[src/rtl/sprite_row_fetcher.sv]
// Sprite row fetcher: walks the sprite table at each scanline start, reads one
// ROM row per overlapping sprite, then turns the buffered rows into pixel flags.
module sprite_row_fetcher #(
  parameter int NUM_SLOTS = 4,
  localparam int SW = (NUM_SLOTS > 1) ? $clog2(NUM_SLOTS) : 1
) (
  input  logic          clk,
  input  logic          reset,
  input  logic          line_start,
  input  logic [9:0]    next_line,
  input  logic [9:0]    hpos,
  input  logic          wr_en,
  input  logic [SW-1:0] wr_slot,
  input  logic [9:0]    wr_x,
  input  logic [9:0]    wr_y,
  input  logic [3:0]    wr_charc,
  input  logic [1:0]    wr_dir,
  input  logic          wr_visible,
  output logic [3:0]    rom_charc,
  output logic [1:0]    rom_direction,
  output logic [2:0]    rom_index,
  input  logic [7:0]    rom_data,
  output logic          fetch_busy,
  output logic          pixel_on,
  output logic [SW-1:0] pixel_slot
);

  typedef enum logic [1:0] {IDLE, SCAN, CAPTURE} state_e;

  typedef struct packed {
    logic [9:0] x;
    logic [9:0] y;
    logic [3:0] charc;
    logic [1:0] dir;
    logic       visible;
  } sprite_t;

  localparam logic [SW-1:0] LAST_SLOT = SW'(NUM_SLOTS - 1);

  state_e          state_q, state_d;
  logic [SW-1:0]   slot_q, slot_d;
  logic [9:0]      line_q, line_d;
  sprite_t         tbl_q [NUM_SLOTS];
  sprite_t         tbl_d [NUM_SLOTS];
  logic [NUM_SLOTS-1:0] active_q, active_d;
  logic [7:0]      rowbuf_q [NUM_SLOTS];
  logic [7:0]      rowbuf_d [NUM_SLOTS];
  logic [3:0]      rom_charc_q, rom_charc_d;
  logic [1:0]      rom_direction_q, rom_direction_d;
  logic [2:0]      rom_index_q, rom_index_d;
  logic            fetch_busy_q, fetch_busy_d;
  logic            pixel_on_q, pixel_on_d;
  logic [SW-1:0]   pixel_slot_q, pixel_slot_d;

  logic [10:0]     dy;
  logic            hit;

  // Table writes land regardless of fetch state; an in-flight SCAN has already
  // read the old fields, so the new ones apply from the next line on.
  always_comb begin
    tbl_d = tbl_q;
    if (wr_en && (int'(wr_slot) < NUM_SLOTS)) begin
      tbl_d[wr_slot] = '{x: wr_x, y: wr_y, charc: wr_charc, dir: wr_dir,
                         visible: wr_visible};
    end
  end

  // Vertical hit test in 11 bits so a sprite above the line never aliases.
  always_comb begin
    dy  = {1'b0, line_q} - {1'b0, tbl_q[slot_q].y};
    hit = tbl_q[slot_q].visible && (line_q >= tbl_q[slot_q].y) && (dy < 11'd8);
  end

  // NOTE: every signal assigned here gets a hold/default value first, so no
  // path through the case can leave one unassigned and infer a latch.
  always_comb begin
    state_d         = state_q;
    slot_d          = slot_q;
    line_d          = line_q;
    active_d        = active_q;
    rowbuf_d        = rowbuf_q;
    rom_charc_d     = rom_charc_q;
    rom_direction_d = rom_direction_q;
    rom_index_d     = rom_index_q;
    if (line_start) begin
      line_d  = next_line;
      slot_d  = '0;
      state_d = SCAN;
    end else begin
      unique case (state_q)
        SCAN: begin
          if (hit) begin
            rom_charc_d     = tbl_q[slot_q].charc;
            rom_direction_d = tbl_q[slot_q].dir;
            rom_index_d     = dy[2:0];
            state_d         = CAPTURE;
          end else begin
            active_d[slot_q] = 1'b0;
            if (slot_q == LAST_SLOT) state_d = IDLE;
            else                     slot_d  = slot_q + SW'(1);
          end
        end
        CAPTURE: begin
          rowbuf_d[slot_q] = rom_data;
          active_d[slot_q] = 1'b1;
          if (slot_q == LAST_SLOT) begin
            state_d = IDLE;
          end else begin
            slot_d  = slot_q + SW'(1);
            state_d = SCAN;
          end
        end
        default: ;
      endcase
    end
    fetch_busy_d = (state_d != IDLE);
  end

  // Descending walk so the lowest-numbered opaque slot wins.
  always_comb begin
    logic [10:0] col;
    col          = '0;
    pixel_on_d   = 1'b0;
    pixel_slot_d = '0;
    for (int s = NUM_SLOTS - 1; s >= 0; s--) begin
      col = {1'b0, hpos} - {1'b0, tbl_q[s].x};
      if (active_q[s] && (hpos >= tbl_q[s].x) && (col < 11'd8) &&
          !rowbuf_q[s][3'd7 - col[2:0]]) begin
        pixel_on_d   = 1'b1;
        pixel_slot_d = SW'(s);
      end
    end
  end

  // NOTE: the sprite table and row buffers are reset too; their reset values
  // decide what the first line shows, so they are state, not scratch memory.
  // NOTE: sequential state uses non-blocking assignments only, so every flop
  // samples the pre-edge value of every other flop.
  always_ff @(posedge clk or negedge reset) begin
    if (!reset) begin
      state_q         <= IDLE;
      slot_q          <= '0;
      line_q          <= '0;
      active_q        <= '0;
      for (int i = 0; i < NUM_SLOTS; i++) begin
        tbl_q[i]    <= '0;
        rowbuf_q[i] <= 8'hFF;
      end
      rom_charc_q     <= 4'hF;
      rom_direction_q <= '0;
      rom_index_q     <= '0;
      fetch_busy_q    <= 1'b0;
      pixel_on_q      <= 1'b0;
      pixel_slot_q    <= '0;
    end else begin
      state_q         <= state_d;
      slot_q          <= slot_d;
      line_q          <= line_d;
      active_q        <= active_d;
      tbl_q           <= tbl_d;
      rowbuf_q        <= rowbuf_d;
      rom_charc_q     <= rom_charc_d;
      rom_direction_q <= rom_direction_d;
      rom_index_q     <= rom_index_d;
      fetch_busy_q    <= fetch_busy_d;
      pixel_on_q      <= pixel_on_d;
      pixel_slot_q    <= pixel_slot_d;
    end
  end

  assign rom_charc     = rom_charc_q;
  assign rom_direction = rom_direction_q;
  assign rom_index     = rom_index_q;
  assign fetch_busy    = fetch_busy_q;
  assign pixel_on      = pixel_on_q;
  assign pixel_slot    = pixel_slot_q;

endmodule

[config.mk]
export PLATFORM = ihp-sg13g2
export DESIGN_NAME = sprite_row_fetcher
export DESIGN_NICKNAME = d
export VERILOG_FILES = /design/src/rtl/sprite_row_fetcher.sv
export SDC_FILE = /design/constraint.sdc
export NUM_CORES = 1
export LEC_CHECK = 0
export ABC_CLOCK_PERIOD_IN_PS = 2000
export BUFFER_PORTS_ARGS = -buffer_cell sg13g2_buf_2
export CAP_MARGIN = 10
export CORE_ASPECT_RATIO = 0.5
export CORE_MARGIN = 24
export CORE_UTILIZATION = 60
export DETAILED_ROUTE_END_ITERATION = 8
export GPL_TIMING_DRIVEN = 0
export HOLD_SLACK_MARGIN = 0.15
export PLACE_DENSITY_LB_ADDON = 0.08
export SKIP_CTS_REPAIR_TIMING = 1
export SLEW_MARGIN = 20
export SYNTH_ARGS = -nofsm -noshare
export SYNTH_HDL_FRONTEND = slang
export SYNTH_SLANG_ARGS = --single-unit
[constraint.sdc]
create_clock -name clk -period 2 [get_ports clk]
set_input_delay 0.4 -clock clk [delete_from_list [all_inputs] [get_ports clk]]
set_output_delay 0.4 -clock clk [all_outputs]
set_load 0.02 [all_outputs]
==> results.yml, run 1 <==
sta:
  relSlewSlack_pct: 83.00
  grt_setup_unrepaired: "yes"
  finalSetupViolCount: 16
  layout_min_cycle_time_ns: 2.131
  fin_ws_ns: -0.1309
  worst_pin_slew_ns: 0.4264
  drv_slew: 0
  finalCritPeriodShare_pct: 106.5
  holdWs_ns: 0.2050
  fin_worst_skew_ns: 0.008744
  fmax_mhz: 469.3
  tns_ns: -1.386
  drv_fanout: 1
  report.final.hold_viol_count: 0
critical_path:
  r2r_end: "rom_direction[1]"
  end_kind: "flip-flop"
  crit_arrival_ns: 2.37
  required_ns: 2.24
  critPathLaunch: "slot_q[1]"
  r2r_cells: 14
  crit_fanout: 8
  worst_setup_path_start_kind: "flip-flop"
  r2r_slack_ns: -0.13
  r2r_start: "slot_q[1]"
  critical_path_class: "flip-flop to flip-flop"
pwr:
  finalPower_mw: 10.97
  power.density_mw_per_mm2: 561.2
  ir_worst_vdd_mv: 15.64
  p_leak_nw: 603.3
synth:
  synth.distinct_cells: 36
  synth_warnings: 1
  ys_ff_latch: 171
  yosysSeqAreaShare_pct: 50.56
  synth_top_area_cell: "dfrbpq_1"
  synthTopCellsByCount: "dfrbpq_1 (171), mux2_1 (120), o21ai_1 (81), nand2_1 (74), nor2_1 (43)"
  synthesis.area_mm2: 0.01657
  synthFlopType: "dfrbpq_1"
  synth_area_per_cell_um2: 19.18
  netlist.area_leader.share_pct: 50.56
  synth_nets: 925
  yosys.cell_count.top_type: "dfrbpq_1"
  synth_cells: 864
  yosys-top-cells-area: "dfrbpq_1 (51%), mux2_1 (13%), mux4_1 (5.7%)"
place:
  place_inst: 993
  io_buffer_count: 65
  gp_congestion: 0.4762
  place_hpwl_mm: 25.64
job:
  drv_cap: 0
floorplanning:
  die_h_um: 165.5
  fp.dieW_um: 283.0
  num_rows: 30
  design.portCount: 74
  dieArea_mm2: 0.04684
  n_tap_cell: 0
  start_util_pct: 62.25
  core_mm2: 0.02662
finish:
  final_util_pct: 73.46
  nFillCells: 1078
  diodes: 0
  final_layout_size_suffix_gt1_share_pct: 13.26
  final_net_count: 1123
  area_delta_synth_final_pct: 18.00
  stdcell_count: 1071
global_route:
  grt_first_pass_wirelength_mm: 52.66
  first_global_vias: 7552
  antenna_found_initial: 0
  grt_usage_pct: 9.673
  gr-total-overflow: 0
  grt_max_degree: 17
drt:
  metal4_length_mm: 1.393
  dr_total_vias: 7202
  post_drt_wl_per_cell_um: 32.12
  routedLengthmetal2_mm: 17.85
  wl_metal3_mm: 15.13
  drtIter0Drc: 419
  ant_nets: 0
  drt_first_pass_iters: 4
  drc: 0
  wl_mm: 34.40
  via_per_inst: 6.725
clock_tree:
  cts.htree.levels: 5
  clock_sinks: 171
  insertion_delay_ns: 0.37
  clkTransAtPathRegs_ns: 0.03
  cts_made_buffers: 49
  root_buffer: "buf_8"
  clockBufferDepth: 3
  cts_tree: "built"
min_path:
  hold_start: "next_line[5]"
  whs_endpoint: "line_q[5]"
  whs_path_depth: 3
  holdCritPathClass: "input port to flip-flop"
status:
  status: "finished, violations left"
  violations: "max-fanout violations, negative setup slack"
-- routing by layer --
layer,vias to the layer above,track usage [%],share of wire (%)
Metal2,3375,24.65,52
Metal5,-,0,0.096
Metal3,209,15.05,44
Metal1,3615,-,-
Metal4,3,0.2283,4.0
-- metrics by stage --
stage | setup slack [ns] | area, um2
final | -0.1309 | 19550
after global routing | -0.2660 | 19550
after CTS | -0.9806 | 19190
after detailed placement | -0.8920 | 17620
after global placement | -0.7253 | 17160
after floorplan | 0.2061 | 16570
-- worst max-delay path by stage --
stage | slack [ns] | endpoint
floorplan | 0.21 | rom_direction[0]
global placement | -0.73 | pixel_slot[0]
detailed placement | -0.89 | rom_charc[2]
CTS | -0.98 | rom_charc[3]
global route | -0.27 | rom_charc[0]
finish | -0.13 | rom_direction[1]
-- layout make-up --
| cell class | instances | area, um2 | area share (%) |
|---|---|---|---|
| clock inverter | 11 | 59.88 | 0.3062 |
| buffer | 41 | 446.3 | 2.283 |
| inverter | 42 | 230.4 | 1.179 |
| multi-input combinational | 607 | 7550 | 38.61 |
| timing repair buffer | 150 | 1381 | 7.062 |
| clock buffer | 49 | 1504 | 7.693 |
| sequential | 171 | 8381 | 42.86 |
-- logic make-up (layout without fill, tap and decap cells) --
family / count (synthesis) / count (layout) / share of synthesized area [%]
AOI/OAI and AO/OA: 149 / 149 / 8.935
xor gates and xnor gates: 24 / 24 / 2.103
buffers and inverters: 86 / 293 / 4.041
DFF: 171 / 171 / 50.56
muxes: 145 / 145 / 18.89
and+or+nand+nor: 289 / 289 / 15.47
-- critical path, stage by stage, from the launching register on --
cell      delay [ns]
dfrbpq_2        0.20
buf_16          0.09
buf_16          0.07
buf_16          0.08
mux4_1          0.26
xnor2_1         0.17
inv_1           0.11
a21oi_2         0.08
nand4_1         0.12
a221oi_1        0.14
nand4_1         0.20
nor3_2          0.14
buf_8           0.11
buf_2           0.08
mux2_1          0.15
-- power by group --
group,switching (mW),internal [mW]
registers,0.211,5.21
clock network,1.15,2.39
logic,0.933,1.07
-- cells in the final DEF (no fill, tap or decap), drive strengths merged, types with 11 or more instances in the layout --
cell type / instances
a21o: 15
nor2: 43
nand2b: 34
buf: 240
xnor2: 18
mux4: 25
o21ai: 81
mux2: 120
nand4: 17
nor3: 19
nand2: 75
and2: 13
dfrbpq: 171
nand3: 20
a221oi: 11
or2: 11
nor2b: 31
a21oi: 40
inv: 53
-- flip-flops by register name, indices dropped and copies added (netlist names) --
| name | cells |
|---|---|
| pixel_slot | 2 |
| rom_charc | 4 |
| rom_index | 3 |
| active_q | 4 |
| rowbuf_q | 32 |
| fetch_busy | 1 |
| pixel_on | 1 |
| state_q | 2 |
| tbl_q | 108 |
| rom_direction | 2 |
| slot_q | 2 |
| line_q | 10 |
(Power assumes the default switching activity.)
==> run 2, diff against run 1 <==
--- a/config.mk
+++ b/config.mk
@@ -5,7 +5,7 @@
 export SDC_FILE = /design/constraint.sdc
 export NUM_CORES = 1
 export LEC_CHECK = 0
-export ABC_CLOCK_PERIOD_IN_PS = 2000
+export ABC_CLOCK_PERIOD_IN_PS = 2100
 export BUFFER_PORTS_ARGS = -buffer_cell sg13g2_buf_2
 export CAP_MARGIN = 10
 export CORE_ASPECT_RATIO = 0.5
==> constraint.sdc (replaced) <==
create_clock -name clk -period 2.1 [get_ports clk]
set_input_delay 0.42 -clock clk [delete_from_list [all_inputs] [get_ports clk]]
set_output_delay 0.42 -clock clk [all_outputs]
set_load 0.02 [all_outputs]
==> results.yml, run 2 (synthesis results as in run 1) <==
drt:
  metal4_length_mm: 1.440
  drt_first_pass_iters: 4
  ant_nets: 0
  drtIter0Drc: 411
  wl_mm: 34.38
  via_per_inst: 6.729
  wl_metal3_mm: 15.14
  drc: 0
  dr_total_vias: 7200
  post_drt_wl_per_cell_um: 32.13
  routedLengthmetal2_mm: 17.77
pwr:
  ir_worst_vdd_mv: 14.89
  p_leak_nw: 604.0
  power.density_mw_per_mm2: 534.7
finish:
  final_util_pct: 73.42
  final_net_count: 1122
  layout_common_cells: "dfrbpq_1 (169), mux2_1 (120), buf_1 (111), o21ai_1 (81), nand2_1 (73)"
  area_delta_synth_final_pct: 17.94
  diodes: 0
  top_register: "tbl_q"
  final_layout_size_suffix_gt1_share_pct: 13.18
  top_regs: "tbl_q (108), rowbuf_q (32), line_q (10)"
  final_common_cell: "dfrbpq_1"
  largest_reg_flops: 108
  design_area_mm2: 0.01954
place:
  gp_congestion: 0.4762
  io_buffer_count: 65
  placedInstanceArea_mm2: 0.01762
  pre_cts_ws_ns: -0.7920
  place_hpwl_mm: 25.64
global_route:
  first_global_vias: 7552
  gr-total-overflow: 0
  grt_usage_pct: 9.673
  grt_first_pass_wirelength_mm: 52.66
  grt_max_degree: 17
  antenna_found_initial: 0
critical_path:
  r2r_slack_ns: -0.06
  worst_setup_path_start_kind: "flip-flop"
  slowest_delay_ns: 0.26
  r2r_cells: 14
  crit_arrival_ns: 2.40
  cp_common_cell: "buf_16"
  r2r_end: "rom_direction[1]"
  end_kind: "flip-flop"
  r2r_start: "slot_q[1]"
  path_cells: "buf_16 > buf_16 > buf_16 > mux4_1 > xnor2_1 > inv_1 > a21oi_2 > nand4_1 > a221oi_1 > nand4_1 > nor3_2 > buf_8 > buf_2 > mux2_1"
  required_ns: 2.34
  critical_path_class: "flip-flop to flip-flop"
  crit_fanout: 8
  cp_slowest_cell: "mux4_1"
clock_tree:
  insertion_delay_ns: 0.37
  cts.htree.levels: 5
  clkTransAtPathRegs_ns: 0.03
  cts_tree: "built"
  clock_sinks: 171
  root_buffer: "buf_8"
  cts_made_buffers: 49
  clockBufferDepth: 3
floorplanning:
  start_util_pct: 62.25
  core_mm2: 0.02662
  n_tap_cell: 0
  num_rows: 30
  dieArea_mm2: 0.04684
  die_h_um: 165.5
  fp.dieW_um: 283.0
  design.portCount: 74
min_path:
  hold_start: "next_line[5]"
  holdCritPathClass: "input port to flip-flop"
  whs_endpoint: "line_q[5]"
  whs_path_depth: 3
sta:
  holdWs_ns: 0.2249
  fin_worst_skew_ns: 0.008106
  worst_pin_slew_ns: 0.4315
  drv_slew: 0
  grt_setup_unrepaired: "yes"
  report.final.hold_viol_count: 0
  fin_ws_ns: -0.05668
  drv_fanout: 1
  layout_min_cycle_time_ns: 2.157
  finalSetupViolCount: 10
  fmax_mhz: 463.7
  relSlewSlack_pct: 82.79
  finalCritPeriodShare_pct: 102.7
job:
  drv_cap: 0
status:
  status: "finished, violations left"
  violations: "max-fanout violations, negative setup slack"
## run 2: cell count changes in the layout (fill, tap and decap cells not counted), sizes merged
cell / previous run / this run
buf: 240 / 239
## run 2: worst max-delay path by stage
stage	startpoint	end	slack (ns)	cells after the start
finish	slot_q[1]	rom_direction[1]	-0.06	14
global route	slot_q[1]	rom_charc[0]	-0.17	14
CTS	slot_q[0]	rom_charc[3]	-0.88	15
detailed placement	slot_q[0]	rom_charc[2]	-0.79	15
global placement	reset	pixel_slot[0]	-0.65	1
floorplan	slot_q[1]	rom_direction[0]	0.31	11
## run 2: cell type report
cell class / instances / area, um2
plain buffers: 41 / 446.3
fillers: 1079 / 7076
clock inverters: 11 / 59.88
inverters: 42 / 230.4
flip-flops and latches: 171 / 8381
multi-input cells: 607 / 7546
clock buffers: 49 / 1504
repair buffers: 149 / 1374
## run 2: metal layers
metal   vias to the layer above  global-route usage [%]  share of wire [%]
Metal5                        -                       0              0.099
Metal4                        3                  0.2283                4.2
Metal3                      234                   15.05                 44
Metal2                     3347                   24.65                 52
Metal1                     3616                       -                  -
## run 2: metrics by stage
stage	TNS [ns]	total power, mW	instances
6_report	-0.4401	10.45	1070
5_1_grt	-2.082	10.82	1070
3_5_place_dp	-10.74	6.932	993
2_1_floorplan	0	6.456	864
3_3_place_gp	-99.90	6.856	929
4_1_cts	-12.26	10.31	1053
## run 2: power by group
part	internal, mW	switching [mW]
Combinational	1.02	0.889
Clock	2.27	1.10
Sequential	4.97	0.201
## run 2: worst max-delay path, delay by kind of cell (launching register included)
kind | cells | cell delay (ns)
AO/OA/AOI/OAI | 2 | 0.23
XOR/XNOR | 1 | 0.18
buffers and inverters | 6 | 0.54
flip-flops | 1 | 0.20
multiplexers | 2 | 0.41
AND/OR/NAND/NOR | 3 | 0.48
==> run 3, diff against run 2 <==
--- a/config.mk
+++ b/config.mk
@@ -9,12 +9,11 @@
 export BUFFER_PORTS_ARGS = -buffer_cell sg13g2_buf_2
 export CAP_MARGIN = 10
 export CORE_ASPECT_RATIO = 0.5
-export CORE_MARGIN = 24
 export CORE_UTILIZATION = 60
 export DETAILED_ROUTE_END_ITERATION = 8
 export GPL_TIMING_DRIVEN = 0
 export HOLD_SLACK_MARGIN = 0.15
-export PLACE_DENSITY_LB_ADDON = 0.08
+export PLACE_DENSITY = 0.82
 export SKIP_CTS_REPAIR_TIMING = 1
 export SLEW_MARGIN = 20
 export SYNTH_ARGS = -nofsm -noshare
==> results.yml, run 3 (synthesis results as in run 1) <==
sta:
  finalSetupViolCount: 11
  fin_ws_ns: -0.09900
  fin_worst_skew_ns: 0.006326
  grt_setup_unrepaired: "yes"
  fmax_mhz: 454.8
  layout_min_cycle_time_ns: 2.199
  holdWs_ns: 0.2174
  drv_slew: 0
  tns_ns: -0.7946
  worst_pin_slew_ns: 0.4433
  finalCritPeriodShare_pct: 104.7
  relSlewSlack_pct: 82.32
  drv_fanout: 1
  report.final.hold_viol_count: 0
drt:
  post_drt_wl_per_cell_um: 33.02
  drc: 0
  ant_nets: 0
  drtIter0Drc: 693
  metal4_length_mm: 2.420
  dr_total_vias: 7672
  wl_metal3_mm: 14.65
  routedLengthmetal2_mm: 18.36
  drt_first_pass_iters: 5
  via_per_inst: 7.137
  wl_mm: 35.49
finish:
  stdcell_count: 1075
  top_register: "tbl_q"
  diodes: 0
  layout_common_cells: "dfrbpq_1 (170), mux2_1 (120), buf_1 (114), o21ai_1 (81), nand2_1 (73)"
  final_common_cell: "dfrbpq_1"
  largest_reg_flops: 108
  final_util_pct: 73.51
  final_net_count: 1127
  area_delta_synth_final_pct: 18.09
  final_layout_size_suffix_gt1_share_pct: 13.21
  top_regs: "tbl_q (108), rowbuf_q (32), line_q (10)"
clock_tree:
  cts.htree.levels: 5
  clkTransAtPathRegs_ns: 0.03
  root_buffer: "buf_8"
  clock_sinks: 171
  insertion_delay_ns: 0.37
  cts_tree: "built"
  clockBufferDepth: 3
  cts_made_buffers: 49
place:
  place_hpwl_mm: 25.05
  io_buffer_count: 65
  gp_congestion: 0.4794
  place_inst: 992
floorplanning:
  design.portCount: 74
  dieArea_mm2: 0.04118
  start_util_pct: 62.25
  die_h_um: 152.5
  core_mm2: 0.02662
  fp.dieW_um: 270.0
  n_tap_cell: 0
  num_rows: 30
critical_path:
  worst_setup_path_start_kind: "flip-flop"
  end_kind: "flip-flop"
  required_ns: 2.35
  critical_path_class: "flip-flop to flip-flop"
  crit_fanout: 6
  crit_arrival_ns: 2.44
pwr:
  ir_worst_vdd_mv: 4.024
  p_leak_nw: 616.3
  power.density_mw_per_mm2: 536.9
  finalPower_mw: 10.50
status:
  violations: "max-fanout violations, negative setup slack"
  status: "finished, violations left"
global_route:
  grt_usage_pct: 10.99
  grt_first_pass_wirelength_mm: 53.51
  first_global_vias: 7540
  gr-total-overflow: 0
  antenna_found_initial: 0
  grt_max_degree: 17
min_path:
  holdCritPathClass: "input port to flip-flop"
job:
  drv_cap: 0
## run 3: final timing paths
kind,startpoint,end,slack (ns),depth (start not counted)
max,slot_q[1],rom_direction[1],-0.1,13
min,next_line[5],line_q[5],0.22,3
max reg2reg,slot_q[1],rom_direction[1],-0.1,13
min reg2reg,rowbuf_q[27],rowbuf_q[27],0.28,2
max in group asynchronous,reset,tbl_q[52],0.84,5
min in group asynchronous,reset,tbl_q[6],0.62,3
## run 3: layout make-up
type	count	area [um2]
flip-flops and latches	171	8379
multi-input cells	607	7552
fillers	1010	7051
clock buffers	49	1504
repair buffers	152	1379
plain buffers	43	462.7
inverters	42	230.4
clock inverters	11	59.88
## run 3: per-stage QoR
stage                     setup slack [ns]  area, um2
after floorplan                     0.3061      16570
after detailed placement           -0.7956      17620
final                             -0.09900      19570
after global placement             -0.6229      17160
after global routing               -0.1367      19570
after CTS                          -0.8437      19180
## run 3: layer usage
metal,up-vias,track usage [%],part of all wire (%)
Metal1,3637,-,-
Metal2,3663,28.29,52
Metal3,359,16.41,41
Metal4,13,0.5969,6.8
Metal5,-,0,0.16
## run 3: power by group
part	internal [mW]	total, mW	switching (mW)
registers	4.96	5.17	0.204
clock network	2.27	3.36	1.09
logic	1.03	1.97	0.939
## run 3: worst max-delay path, stage by stage, from the launching register on
cell and delay [ns]:
dfrbpq_2 0.19, buf_16 0.09, mux4_1 0.25, nand3_1 0.18, o21ai_1 0.13, a21oi_2 0.15, o21ai_1 0.19, mux2_1 0.16
nand4_1 0.12, buf_2 0.13, nor3_2 0.12, buf_8 0.12, buf_1 0.08, mux2_1 0.17
